===== src/rtl/lsu_pkg.sv =====
// Shared encodings for the load/store unit. Sub-word (byte/half) support is
// compiled in only when LSU_SUBWORD_EN is defined.
package lsu_pkg;

  localparam int DATA_W = 32;
  localparam int RAM_AW = 12;

  localparam logic [1:0] SZ_B = 2'b00;
  localparam logic [1:0] SZ_H = 2'b01;
  localparam logic [1:0] SZ_W = 2'b10;

  typedef enum logic [2:0] {
    IDLE,
    RD_ISSUE,
    RD_WAIT,
    WR_ISSUE,
    RESP
  } state_e;

  // Illegal size or misaligned lane; such requests never touch the RAM.
  function automatic logic access_err(input logic [1:0] size, input logic [1:0] lane);
    case (size)
`ifdef LSU_SUBWORD_EN
      SZ_B:    return 1'b0;
      SZ_H:    return lane[0];
`endif
      SZ_W:    return lane != 2'b00;
      default: return 1'b1;
    endcase
  endfunction

endpackage


===== src/rtl/lsu_align.sv =====
// Lane steering for the LSU: load extract/extend and sub-word store merge
// into the word read back from RAM. Purely combinational.
module lsu_align
  import lsu_pkg::*;
(
  input  logic [1:0]        size,
  input  logic [1:0]        lane,
  input  logic              zext,
  input  logic [DATA_W-1:0] rdata,
  input  logic [DATA_W-1:0] wdata,
  output logic [DATA_W-1:0] ld_data,
  output logic [DATA_W-1:0] st_word
);

  logic        [7:0]  b_sel;
  logic        [15:0] h_sel;
  logic signed [7:0]  b_s;
  logic signed [15:0] h_s;

  always_comb begin
    case (lane)
      2'd0:    b_sel = rdata[7:0];
      2'd1:    b_sel = rdata[15:8];
      2'd2:    b_sel = rdata[23:16];
      default: b_sel = rdata[31:24];
    endcase
    h_sel = lane[1] ? rdata[31:16] : rdata[15:0];
    b_s   = signed'(b_sel);
    h_s   = signed'(h_sel);

    case (size)
      SZ_B:    ld_data = zext ? {24'b0, b_sel} : DATA_W'(b_s);
      SZ_H:    ld_data = zext ? {16'b0, h_sel} : DATA_W'(h_s);
      default: ld_data = rdata;
    endcase
  end

  // Only the addressed lane(s) take the low bits of the store data.
  always_comb begin
    st_word = rdata;
    case (size)
      SZ_B: begin
        case (lane)
          2'd0:    st_word[7:0]   = wdata[7:0];
          2'd1:    st_word[15:8]  = wdata[7:0];
          2'd2:    st_word[23:16] = wdata[7:0];
          default: st_word[31:24] = wdata[7:0];
        endcase
      end
      SZ_H: begin
        if (lane[1]) st_word[31:16] = wdata[15:0];
        else         st_word[15:0]  = wdata[15:0];
      end
      default: st_word = wdata;
    endcase
  end

endmodule


===== src/rtl/lsu.sv =====
// Load/store unit between a CPU request port and a registered-read word RAM.
// Define LSU_SUBWORD_EN to enable byte/half accesses (read-modify-write stores).
module lsu
  import lsu_pkg::*;
(
  input  logic              clk,
  input  logic              clr_n,
  input  logic              req_valid,
  output logic              req_ready,
  input  logic              req_we,
  input  logic [1:0]        req_size,
  input  logic              req_unsigned,
  input  logic [13:0]       req_addr,
  input  logic [DATA_W-1:0] req_wdata,
  output logic              rsp_valid,
  output logic [DATA_W-1:0] rsp_rdata,
  output logic              rsp_err,
  output logic              mem_sel,
  output logic              mem_ld,
  output logic              mem_str,
  output logic              mem_clr,
  output logic [RAM_AW-1:0] mem_address,
  output logic [DATA_W-1:0] mem_wdata,
  input  logic [DATA_W-1:0] mem_rdata
);

  state_e            state;
  logic              sel_q, ld_q, str_q;
  logic [1:0]        lane_p0;
  logic [1:0]        size_p0;
  logic              we_p0;
  logic              zext_p0;
  logic [DATA_W-1:0] wdata_p0;
  logic [DATA_W-1:0] ld_data;
  logic [DATA_W-1:0] st_word;

  assign mem_clr = ~clr_n;
  // Gating by clr_n stops a strobe already registered from reaching the RAM on the reset edge.
  assign mem_sel = sel_q & clr_n;
  assign mem_ld  = ld_q  & clr_n;
  assign mem_str = str_q & clr_n;

  // Stage p0: request captured at acceptance; data only, no reset needed.
  always_ff @(posedge clk) begin
    if (req_valid && req_ready) begin
      lane_p0  <= req_addr[1:0];
      size_p0  <= req_size;
      we_p0    <= req_we;
      zext_p0  <= req_unsigned;
      wdata_p0 <= req_wdata;
    end
  end

  lsu_align u_align (
    .size    (size_p0),
    .lane    (lane_p0),
    .zext    (zext_p0),
    .rdata   (mem_rdata),
    .wdata   (wdata_p0),
    .ld_data (ld_data),
    .st_word (st_word)
  );

`ifndef LSU_SUBWORD_EN
  logic unused_ok;
  assign unused_ok = ^{we_p0, st_word};
`endif

  always_ff @(posedge clk) begin
    if (!clr_n) begin
      state       <= IDLE;
      req_ready   <= 1'b1;
      rsp_valid   <= 1'b0;
      rsp_rdata   <= '0;
      rsp_err     <= 1'b0;
      sel_q       <= 1'b0;
      ld_q        <= 1'b0;
      str_q       <= 1'b0;
      mem_address <= '0;
      mem_wdata   <= '0;
    end else begin
      req_ready <= 1'b0;
      rsp_valid <= 1'b0;
      rsp_rdata <= '0;
      rsp_err   <= 1'b0;
      sel_q     <= 1'b0;
      ld_q      <= 1'b0;
      str_q     <= 1'b0;
      case (state)
        IDLE: begin
          req_ready <= 1'b1;
          if (req_valid) begin
            req_ready   <= 1'b0;
            mem_address <= req_addr[13:2];
            if (access_err(req_size, req_addr[1:0])) begin
              state     <= RESP;
              rsp_valid <= 1'b1;
              rsp_err   <= 1'b1;
            end else if (req_we && req_size == SZ_W) begin
              state     <= WR_ISSUE;
              sel_q     <= 1'b1;
              str_q     <= 1'b1;
              mem_wdata <= req_wdata;
            end else begin
              // Loads and sub-word stores both start by reading the word.
              state <= RD_ISSUE;
              sel_q <= 1'b1;
              ld_q  <= 1'b1;
            end
          end
        end
        RD_ISSUE: state <= RD_WAIT;
        RD_WAIT: begin
`ifdef LSU_SUBWORD_EN
          if (we_p0) begin
            state     <= WR_ISSUE;
            sel_q     <= 1'b1;
            str_q     <= 1'b1;
            mem_wdata <= st_word;
          end else
`endif
          begin
            state     <= RESP;
            rsp_valid <= 1'b1;
            rsp_rdata <= ld_data;
          end
        end
        WR_ISSUE: begin
          state     <= RESP;
          rsp_valid <= 1'b1;
        end
        RESP: begin
          state     <= IDLE;
          req_ready <= 1'b1;
        end
        default: state <= IDLE;
      endcase
    end
  end

endmodule


===== config.mk =====
export PLATFORM = asap7
export DESIGN_NAME = lsu
export DESIGN_NICKNAME = d
export VERILOG_FILES = /design/src/rtl/lsu_pkg.sv /design/src/rtl/lsu_align.sv /design/src/rtl/lsu.sv
export SDC_FILE = /design/constraint.sdc
export NUM_CORES = 1
export LEC_CHECK = 0
export ABC_AREA = 1
export BUFFER_PORTS_ARGS = -buffer_cell BUFx3_ASAP7_75t_R
export CORE_MARGIN = 1
export CORE_UTILIZATION = 50
export CORNER = BC
export DETAILED_ROUTE_END_ITERATION = 7
export PLACE_DENSITY_LB_ADDON = 0.2
export RECOVER_POWER = 100
export SLEW_MARGIN = 20
export SYNTH_ARGS = -nofsm -noshare
export SYNTH_HDL_FRONTEND = slang
export SYNTH_HIERARCHICAL = 1
export SYNTH_MINIMUM_KEEP_SIZE = 0
export SYNTH_SLANG_ARGS = --single-unit

===== constraint.sdc =====
# times in ps, capacitances in fF
create_clock -name clk -period 243 [get_ports clk]
set_input_delay 12.15 -clock clk [delete_from_list [all_inputs] [get_ports clk]]
set_output_delay 12.15 -clock clk [all_outputs]
set_load 10 [all_outputs]

After elaboration in Yosys (flattened, before gate mapping)

Cells that the tools add are included.

Multiplexer cells: 21
Bitwise operators: 7
Reduce and logical (&&, ||, !) cells: 13
Equal/unequal tests: 9

Operators by type and width:

| kind                                                             | count |
|---|---|
| 32-bit two-way mux                                               | 2 |
| 32-bit case mux with 2 select lines                              | 1 |
| 8-bit case mux with 3 select lines                               | 1 |
| 16-bit two-way mux                                               | 1 |
| 1-bit two-way mux                                                | 10 |
| 3-bit case mux with 3 select lines                               | 1 |
| 3-bit by 2-bit == test with 1-bit output (second input constant) | 2 |
| 3-bit two-way mux                                                | 2 |
| 2-bit AND reduction                                              | 3 |
| 2-bit by 1-bit == test with 1-bit output (second input constant) | 2 |
| 2-bit == test (second input constant)                            | 2 |
| 2-bit zero test                                                  | 2 |
| 1-bit NOT                                                        | 4 |
| 1-bit case mux with 2 select lines                               | 2 |
| 4-bit AND reduction                                              | 1 |
| 4-bit OR reduction                                               | 1 |
| 1-bit bitwise AND                                                | 3 |
| 3-bit by 1-bit == test with 1-bit output (second input constant) | 1 |
| 3-bit == test (second input constant)                            | 1 |
| 3-bit zero test                                                  | 1 |
| 3-bit AND reduction                                              | 1 |
| 1-bit logical AND                                                | 2 |
| 2-bit two-way mux                                                | 1 |
| 2-bit inequality test (second input constant)                    | 1 |
| 2 further kinds                                                  | 2 |

Register bits after elaboration: 90
Input bits: 85

Logic depth before layout (Yosys ltp)

Gate-level depths: netlist of the first run.

Depth after elaboration: 8
Mapped depth: 10

Modules after synthesis

The synthesis of the first run kept the hierarchy.

Modules (own cells, without submodules):

| module    | instances | area each (um^2) | cells an instance |
|---|---|---|---|
| lsu       | 1         | 72.944           | 565 |
| lsu_align | 1         | 32.630           | 347 |

Worst setup path after synthesis of the first run

OpenSTA, ideal clock, no wires.

Path type: register to register
Start: register lane_p0[1]
End: register rsp_rdata[26]
Cell stages (with the launch flop): 10
Period minus slack after synthesis: 198.4 ps
Arrival: 183.4 ps
Buffers on the path: 2
Data required time: 228.0 ps
Library setup time: 15.0 ps
Slack: 44.6 ps
Path through: DFFHQNx1 > INVx1 > BUFx6f > XOR2x2 > INVx3 > NAND2x2 > AOI21x1 > BUFx6f > OAI21x1 > AND2x2

Cells in the longest elaborated chain, start to end: 4
Elaborated cells between the ends (all ways): 8

RTL lines:

| item                                        | RTL line        | text |
|---|---|---|
| start, declared                             | lsu.sv:29       | `logic [1:0] lane_p0;` |
| start signal, assigned                      | lsu.sv:46       | `lane_p0 <= req_addr[1:0];` |
| 2-bit == test, or another cell as far along | --              |  |
| 8-bit case mux with 3 select lines          | lsu_align.sv:21 | `case (lane)` |
| 32-bit two-way mux                          | lsu_align.sv:32 | `SZ_B: ld_data = zext ? {24'b0, b_sel} : DATA_W'(b_s);` |
| 32-bit case mux with 2 select lines *       | lsu_align.sv:31 | `case (size)` |
| net ld_data[26]                             | lsu.sv:34       | `logic [DATA_W-1:0] ld_data;` |
| end signal, assigned                        | lsu.sv:125      | `rsp_rdata <= ld_data;` |
| end, declared                               | lsu.sv:16       | `output logic [DATA_W-1:0] rsp_rdata,` |

The timed path passes the listed nets; every way through them passes the cells marked *.
A chain may end at the register's enable or synchronous reset.

Worst setup path after layout of the first run

Start: register state[2]
End: register mem_wdata[17]

Cells in the longest elaborated chain, start to end: 2

RTL lines:

| item                                 | RTL line   | text |
|---|---|---|
| start, declared                      | lsu.sv:27  | `state_e state;` |
| start signal, assigned               | lsu.sv:71  | `state <= IDLE;` |
| start signal, assigned               | lsu.sv:96  | `state <= RESP;` |
| start signal, assigned               | lsu.sv:100 | `state <= WR_ISSUE;` |
| 3-bit zero test                      | lsu.sv:89  | `case (state)` |
| 4-bit AND reduction (no source line) | --         |  |
| end signal, assigned                 | lsu.sv:103 | `mem_wdata <= req_wdata;` |
| end, declared                        | lsu.sv:23  | `output logic [DATA_W-1:0] mem_wdata,` |

No other way between the ends.

==> impl_results.md, run 1 <==
* Cell area after technology mapping at between 70 and 80 µm²
* Nets at about 1000
* Pin count of the biggest net entering global routing at 35
* Number of buffers added on ports at between 150 and 200
* Critical path launch point type: flop
* Worst skew pair latency at between 40 and 50 ps
* First-pass GRT wire length at 2700 µm
* Top routing layer in use: M5
* Multi-input gate area in the final layout at 36.14 µm²
* Max-slew violation total from the final report at 0
* Routed length on M4 at between 150 and 200 µm
* RSZ-0062 raised after global routing: no
* Final Hold Violating Endpoints at 0
* TritonCTS clock tree: done
* Cells after synthesis at a little under 600
* Most Frequent Cell on Critical Path: BUFx2_ASAP7_75t_R
* Syn_area_per_cell at between 0.1 and 0.15 µm²
* Type of element capturing the critical path: flop
* Register cell area after layout at 26.24 µm²
* Ports placed on the boundary at 168
* Number of post-CTS setup repair buffers at 0
* Clock-pin slew of the registers on the worst-case setup and hold paths at between 20 and 25 ps
* Crit path kind: reg -> reg
* Buffers & Inverters on Critical Path at 2
* Final setup vio count at 0
* Buffer levels on the longest clock path at 2
* Chip Height at ~14 µm
* Post-DRT Antenna Nets at 0
* Skew final at 2.512 ps
* Static leakage power at 59.80 nW
* RR Endpoint: mem_wdata[17]
* FF-to-FF path depth at 6
* Antenna diode count at 0
* Worst relative slew slack at between 60% and 70%
* Worst hold slack at between 1.5 and 2 ps
* First-pass detailed-route iteration total at 3
* Number of warning messages in the yosys log at 33
* Top Family by Delay on Critical Path: simple AND/OR/NAND/NOR gates
* H-tree level count at 3
* Ratio of final minimum period to clock period at 93.86%
* Area delta synth->final at 38.53%
* Clock net sink count at 90
* Via-to-Cell Ratio at roughly 6
* Max Freq at around 4400 MHz
* Hold Crit Class: in -> reg
* Total routed wire length on the M2 layer at 588 µm
* Signal arrival time at the worst endpoint at around 270 ps
* Max-cap violations at 0
* Num CTS Buffers at 9
* Number of core rows at between 40 and 50
* Worst reg2reg startpoint: state[2]
* Total routed wirelength at 1706 µm
* Post-layout min period at between 200 and 250 ps
* Congestion Overflow GR at 0
* Via count of the first global-routing pass at about 6000
* Outcome: completed
* Final RePlAce weighted congestion at around 0.57
* Most frequent cells in the layout: 270 x BUFx2_ASAP7_75t_R, 105 x INVx1_ASAP7_75t_R, 91 x BUFx3_ASAP7_75t_R
* Detail Route M3 WL at between 800 and 900 µm
* Clock root cell: BUFx4_ASAP7_75t_R
* Largest stage delay, worst path at ~56 ps
* Half-perimeter wire length after placement at roughly 1100 µm
* Placeable core region at around 140 µm²
* Routed WL per cell at ~1.7 µm
* Filler cell count at approximately 740
* Initial core utilization at between 50% and 60%
* PD cells at about 14000 mW/mm²
* Cell type of the slowest stage on the worst timing path: BUFx2_ASAP7_75t_R
* Vias post-DR at 5971
* Worst Setup EP: mem_wdata[17]
* Critical path required time at approximately 280 ps
* Logic depth of the worst setup path including buffers at 6
* Overall die width at about 14 µm
* Flop2flop setup slack at 15 ps
* Max Fanout on Critical Path at 20
* Overall routing resource usage at about 11%
* Number of violations reported at the end of detailed-routing iteration 0 at between 60 and 70
* Setup crit start: state[2]
* Actual transition at the worst max-transition pin at around 130 ps
* Setup TNS at 0 ps
* Worst ir drop on vdd at roughly 0.0046 V
* Count of unresolved DRC violations after routing at 0
* Most common cell after layout, fill and taps aside: BUFx2_ASAP7_75t_R
* Cell breakdown of the critical path: AND2x2 > NAND2x2 > BUFx2 > NOR3x1 > BUFx2 > NOR2x1
* Ratio of cells with drive above 1 in the final layout at 50.49%
* Number of nets in the synthesized netlist at 682
* Die area at about 200 µm²
registers in the layout, indices dropped and copies added, names as in the netlist:
name and flops:
mem_wdata 32, rsp_rdata 32, mem_address 12, state 3
lane_p0 2, size_p0 2, ld_q 1, req_ready 1
rsp_err 1, rsp_valid 1, sel_q 1, str_q 1
zext_p0 1
tightest hold or removal path, cell delays in order:
cell and delay [ps]:
BUFx2_ASAP7_75t_R 11, BUFx3_ASAP7_75t_R 11, BUFx2_ASAP7_75t_R 13, NOR3x1_ASAP7_75t_R 9, NOR2x1_ASAP7_75t_R 9
per-stage QoR:
| stage | std cells | worst slack [ps] | power, mW | instance area [µm²] | util, % |
|---|---|---|---|---|---|
| finish | 1009 | 14.93 | 1.414 | 99.60 | 70.25 |
| global route | 1009 | 5.034 | 1.449 | 99.60 | 70.25 |
| floorplan | 597 | 45.86 | 0.9156 | 71.89 | - |
| CTS | 996 | 21.07 | 1.417 | 100.1 | 70.63 |
| global placement | 813 | 21.72 | 0.9793 | 85.93 | 60.61 |
| detailed placement | 813 | 18.36 | 0.9817 | 85.93 | 60.61 |
worst min-delay path by stage:
stage,start,endpoint,slack [ps],depth (start not counted)
final,req_wdata[31],mem_wdata[31],2,5
after global routing,req_wdata[6],mem_wdata[6],0.02,5
after CTS,mem_rdata[7],rsp_rdata[7],-4,5
after detailed placement,req_wdata[20],mem_wdata[20],31,3
after global placement,req_wdata[28],mem_wdata[28],30,3
after floorplan,clr_n,state[0],15,1
area by class of cell:
class	instances	area share [%]
inverters	110	4.919
multi-input cells	344	36.29
flip-flops and latches	90	26.35
repair buffers	361	27.83
clock inverters	4	0.3660
well taps	88	2.576
clock buffers	12	1.669
where the power goes:
group          internal, mW  switching, mW  leakage [nW]
Combinational         0.185          0.251          43.4
Clock                 0.188          0.211          1.69
Sequential            0.574        0.00624          14.7
Total                 0.946          0.468          59.8
layer usage:
| layer | vias to the layer above | GRT usage (%) |
|---|---|---|
| M7 | - | 0 |
| M5 | 0 | 4.159 |
| M2 | 3082 | 20.59 |
| M3 | 324 | 23.50 |
| M6 | 0 | 0 |
| M1 | 2462 | - |
| M4 | 103 | 3.840 |
what timing repair did:
action | 4_1_cts | 5_1_grt
gates resized for setup | 0 | 0
hold endpoints to repair | 86 | 13
hold buffers | 167 | 13
(Power assumes the default switching activity.)
==> run 2, diff against run 1 <==
--- a/config.mk
+++ b/config.mk
@@ -11,8 +11,10 @@
 export CORE_UTILIZATION = 50
 export CORNER = BC
 export DETAILED_ROUTE_END_ITERATION = 7
+export HOLD_SLACK_MARGIN = 6.0
 export PLACE_DENSITY_LB_ADDON = 0.2
 export RECOVER_POWER = 100
+export REMOVE_ABC_BUFFERS = 1
 export SLEW_MARGIN = 20
 export SYNTH_ARGS = -nofsm -noshare
 export SYNTH_HDL_FRONTEND = slang
==> impl_results.md, run 2 (synthesis gave the netlist of run 1 again) <==
* Outcome: completed
* Antenna diode count at 0
* Final setup vio count at 0
* Worst skew pair latency at 48 ps
* Filler cell count at approximately 760
* Total routed wirelength at 1626 µm
* Most frequent cells in the layout: 291 x BUFx2_ASAP7_75t_R, 106 x INVx1_ASAP7_75t_R, 90 x BUFx3_ASAP7_75t_R, 90 x DFFHQNx1_ASAP7_75t_R, 66 x OAI21x1_ASAP7_75t_R
* Die area at between 150 and 200 µm²
* CTS Hold Buffers Added at ~170
* Clock net sink count at 90
* Worst reg2reg startpoint: lane_p0[1]
* Clock root cell: BUFx4_ASAP7_75t_R
* Chip Height at ~14 µm
* Number of post-CTS setup repair buffers at 0
* Number of core rows at 44
* Via count of the first global-routing pass at 6099
* Routed WL per cell at roughly 1.6 µm
* Pre-CTS worst setup slack at 36.37 ps
* Skew final at 2.827 ps
* Area delta synth->final at 41.09%
* Vias post-DR at approximately 6000
* Setup TNS at 0 ps
* Initial core utilization at 50.71%
* Ratio of cells with drive above 1 in the final layout at between 50% and 60%
* Overall die width at around 14 µm
* Actual transition at the worst max-transition pin at around 120 ps
* Pin count of the biggest net entering global routing at 47
* Signal arrival time at the worst endpoint at between 200 and 300 ps
* Ratio of final minimum period to clock period at between 90% and 100%
* Number of gates resized after CTS at 0
* Max-cap violations at 0
* Hold Crit Class: in -> reg
* Post-route setup slack at ~23 ps
* First-pass GRT wire length at between 2000 and 3000 µm
* H-tree level count at 3
* Most common cell after layout, fill and taps aside: BUFx2_ASAP7_75t_R
* Type of element capturing the critical path: flop
* Worst ir drop on vdd at approximately 0.0055 V
* Congestion Overflow GR at 0
* Overall routing resource usage at between 10 and 15%
* Count of unresolved DRC violations after routing at 0
* Ports placed on the boundary at 168
* Critical path launch point type: flop
* First-pass detailed-route iteration total at 3
* Worst relative slew slack at between 60% and 70%
* Setup crit start: lane_p0[1]
* Max-slew violation total from the final report at 0
* Startpoint of the worst hold path: clr_n
* Static leakage power at between 60 and 70 nW
* Final Hold Violating Endpoints at 0
* Biggest regs: mem_wdata: 32 flops, rsp_rdata: 32 flops, mem_address: 12 flops
* Crit path kind: reg -> reg
* TritonCTS clock tree: done
* Number of buffers added on ports at 167
* Clock-pin slew of the registers on the worst-case setup and hold paths at ~20 ps
* RSZ-0062 raised after global routing: no
* Final RePlAce weighted congestion at ~0.54
* Via-to-Cell Ratio at roughly 6
* Total chip power at between 1 and 1.5 mW
* Final design utilization at 71.54%
* Num CTS Buffers at 9
* Post-layout min period at about 220 ps
* Number of violations reported at the end of detailed-routing iteration 0 at 86
* Critical path required time at roughly 280 ps
* Nets at between 1000 and 1500
* Max Fanout on Critical Path at 12
* PD cells at between 10000 and 15000 mW/mm²
* Buffer levels on the longest clock path at 2
* Placeable core region at 141.8 µm²
* Half-perimeter wire length after placement at 1108 µm
* Post-DRT Antenna Nets at 0
* Worst hold slack at about 6.3 ps
* Max Freq at 4548 MHz
[run 2: cell count changes in the layout (fill, tap and decap cells not counted), sizes merged]
| cell | before | now |
|---|---|---|
| INV | 114 | 112 |
| BUF | 373 | 397 |
[run 2: final timing paths]
| kind | cells after the start | to | slack [ps] |
|---|---|---|---|
| worst max-delay path | 8 | rsp_rdata[16] | 23 |
| worst min-delay path | 4 | state[2] | 6 |
| worst max register to register | 8 | rsp_rdata[16] | 23 |
| worst min register to register | 3 | mem_wdata[26] | 47 |
[run 2: stage by stage]
| stage | instance area, µm² | std cells |
|---|---|---|
| 3_5_place_dp | 86.08 | 814 |
| 5_1_grt | 101.4 | 1031 |
| 2_1_floorplan | 67.23 | 544 |
| 4_1_cts | 100.4 | 998 |
| 6_report | 101.4 | 1031 |
| 3_3_place_gp | 86.08 | 814 |
[run 2: layout make-up]
cell class	count	area, µm²	area share (%)
multi-input combinational	344	36.20	35.69
clock buffer	14	1.852	1.826
tap	88	2.566	2.530
inverter	110	4.870	4.801
clock inverter	2	0.1750	0.1725
timing repair buffer	383	29.52	29.11
sequential	90	26.24	25.87
[run 2: worst max-delay path, cell delays in order (launching register included)]
cell	delay [ps]
DFFHQNx1_ASAP7_75t_R	37
INVx1_ASAP7_75t_R	23
XOR2x2_ASAP7_75t_R	36
INVx1_ASAP7_75t_R	21
NAND2x2_ASAP7_75t_R	17
AOI21x1_ASAP7_75t_R	21
BUFx6f_ASAP7_75t_R	24
OAI21x1_ASAP7_75t_R	11
AND2x2_ASAP7_75t_R	17
[run 2: power by group]
group / switching [mW] / internal [mW]
clock: 0.198 / 0.197
combinational: 0.251 / 0.190
sequential: 0.00624 / 0.574
total: 0.455 / 0.961
[run 2: layer usage]
layer	share of wire (%)	wire [µm]	global-route usage, %
M7	0	0	0
M4	8.1	131	3.329
M3	51	830	22.05
M2	35	564	20.39
M6	0	0	0
M5	6.1	99	4.521
==> run 3, diff against run 2 <==
==> constraint.sdc (replaced) <==
# times in ps, capacitances in fF
create_clock -name clk -period 205 [get_ports clk]
set_input_delay 10.25 -clock clk [delete_from_list [all_inputs] [get_ports clk]]
set_output_delay 10.25 -clock clk [all_outputs]
set_load 10 [all_outputs]
==> impl_results.md, run 3 (synthesis gave the netlist of run 1 again) <==
* Antenna diode count at 0
* Finished Layout Cells at roughly 1100
* Part of the total power dissipated in the clock network at 28.8%
* Setup TNS at 0 ps
* First-pass detailed-route iteration total at 4
* Ports placed on the boundary at about 170
* H-tree level count at 3
* Post-layout min period at just under 200 ps
* RR Endpoint: mem_wdata[3]
* Critical path required time at around 250 ps
* Worst ir drop on vdd at 0.005681 V
* Ratio of cells with drive above 1 in the final layout at between 50% and 60%
* Crit path kind: reg -> reg
* Biggest regs: mem_wdata: 32 flops, rsp_rdata: 32 flops, mem_address: 12 flops
* Skew final at between 3 and 4 ps
* Worst reg2reg startpoint: state[2]
* Sw frac at between 30 and 40%
* # placed instances at 815
* Via-to-Cell Ratio at 5.838
* Critical path launch point type: flop
* Clock root cell: BUFx4_ASAP7_75t_R
* RSZ-0062 raised after global routing: no
* FF-to-FF path depth at 6
* Flop2flop setup slack at between 7 and 8 ps
* Max-cap violations at 0
* Overall die width at 13.99 µm
* Pin count of the biggest net entering global routing at 37
* Number of core rows at between 40 and 50
* Most frequent cells in the layout: 313 x BUFx2_ASAP7_75t_R, 105 x INVx1_ASAP7_75t_R, 90 x DFFHQNx1_ASAP7_75t_R
* Buffer levels on the longest clock path at 2
* Number of violations reported at the end of detailed-routing iteration 0 at 57
* Via count of the first global-routing pass at 6017
* Signal arrival time at the worst endpoint at about 240 ps
* Post-route setup slack at between 7 and 8 ps
* Placeable core region at 141.8 µm²
* Clock net sink count at 90
* Actual transition at the worst max-transition pin at 89.90 ps
* Half-perimeter wire length after placement at roughly 1100 µm
* Post-DRT Antenna Nets at 0
* Net switching component of the power at approximately 0.56 mW
* Number of buffers added on ports at 167
* Vias post-DR at around 6200
* Initial core utilization at roughly half
* Count of unresolved DRC violations after routing at 0
* Num CTS Buffers at 9
* Most common cell after layout, fill and taps aside: BUFx2_ASAP7_75t_R
* Final RePlAce weighted congestion at approximately 0.57
* Portion of total power attributed to combinational logic at 31.4%
* Total cell area at the placement stage at approximately 86 µm²
* Die area at 195.7 µm²
* Chip Height at around 14 µm
* Area delta synth->final at 44.35%
* TritonCTS clock tree: done
* First-pass GRT wire length at roughly 2600 µm
* P_int at 1.165 mW
* Worst Setup EP: mem_wdata[3]
* Final setup vio count at 0
* Overall routing resource usage at between 10% and 20%
* Hold Crit Class: in -> reg
* Outcome: completed
* PD cells at about 17000 mW/mm²
* Number of post-CTS setup repair buffers at 0
* Worst relative slew slack at 71.91%
* Clock-pin slew of the registers on the worst-case setup and hold paths at roughly 22 ps
* Worst hold slack at 6.983 ps
* Max Fanout on Critical Path at 36
* Pre-CTS worst setup slack at about 15 ps
* Max-slew violation total from the final report at 0
* Ratio of final minimum period to clock period at just under 100%
* Static leakage power at between 60 and 70 nW
* Type of element capturing the critical path: flop
* Setup crit start: state[2]
* Worst skew pair latency at about 49 ps
* Final Hold Violating Endpoints at 0
* Congestion Overflow GR at 0
* Nets at around 1100
* Seq pwr share at around two fifths
* Total routed wirelength at approximately 1700 µm
* Design Area, Final at roughly 100 µm²
* Max Freq at between 5000 and 6000 MHz
* Routed WL per cell at 1.573 µm
-- run 3: changes by cell type in the layout (fill, tap and decap cells not counted) --
cell | previous run | this run
BUFx4f_ASAP7_75t_R | 1 | 0
NAND2x1_ASAP7_75t_R | 65 | 66
NAND2x2_ASAP7_75t_R | 2 | 1
BUFx12_ASAP7_75t_R | 1 | 2
BUFx2_ASAP7_75t_R | 291 | 313
INVx6_ASAP7_75t_R | 0 | 1
INVx5_ASAP7_75t_R | 1 | 0
BUFx6f_ASAP7_75t_R | 4 | 8
INVx3_ASAP7_75t_R | 1 | 4
INVx1_ASAP7_75t_R | 106 | 105
BUFx3_ASAP7_75t_R | 90 | 89
-- run 3: layer usage --
layer | up-vias | global-route usage (%) | wire, µm
M1 | 2560 | - | -
M2 | 3190 | 20.37 | 585
M3 | 316 | 21.91 | 867
M4 | 111 | 2.594 | 117
M5 | 0 | 4.969 | 95
M6 | 0 | 0 | 0
M7 | - | 0 | 0
-- run 3: how the worst min path moves through the flow --
stage                    endpoint           from  slack [ps]  depth (start not counted)
finish              rsp_rdata[19]  mem_rdata[19]           7                          6
global route         rsp_rdata[5]   mem_rdata[5]           7                          5
CTS                 rsp_rdata[24]  mem_rdata[24]         -17                          4
detailed placement  mem_wdata[13]  req_wdata[13]          29                          3
global placement     mem_wdata[8]   req_wdata[8]          29                          3
floorplan                 rsp_err          clr_n          10                          1
-- run 3: cell type report --
cell class | instances | area [µm²]
fill | 710 | 38.00
multi-input combinational | 344 | 36.14
timing repair buffer | 410 | 31.77
sequential | 90 | 26.24
inverter | 110 | 4.899
tap | 88 | 2.566
clock buffer | 12 | 1.823
clock inverter | 4 | 0.3353
-- run 3: critical path: stages (launching register included) --
cell and delay [ps]:
DFFHQNx1_ASAP7_75t_R 51, AND2x2_ASAP7_75t_R 26, NAND2x2_ASAP7_75t_R 13, BUFx6f_ASAP7_75t_R 25, NOR3x1_ASAP7_75t_R 24, BUFx2_ASAP7_75t_R 19, NOR2x1_ASAP7_75t_R 7
-- run 3: repair_timing --
item | 4_1_cts | 5_1_grt
hold buffers | 167 | 60
hold endpoints to repair | 90 | 39
gates resized for setup | 0 | 0
-- run 3: through the flow --
step / power [mW] / utilization, %
after floorplan: 1.041 / -
after global placement: 1.168 / 60.94
after detailed placement: 1.172 / 60.94
after CTS: 1.701 / 71.05
after global routing: 1.768 / 73.20
final: 1.724 / 73.20
-- run 3: power groups by stage --
stage	clock network (mW)	logic, mW	registers, mW
6_report	0.496	0.541	0.687
5_1_grt	0.518	0.562	0.688
4_1_cts	0.496	0.517	0.688
3_5_place_dp	0	0.458	0.714
3_3_place_gp	0	0.454	0.714
2_1_floorplan	0	0.328	0.713
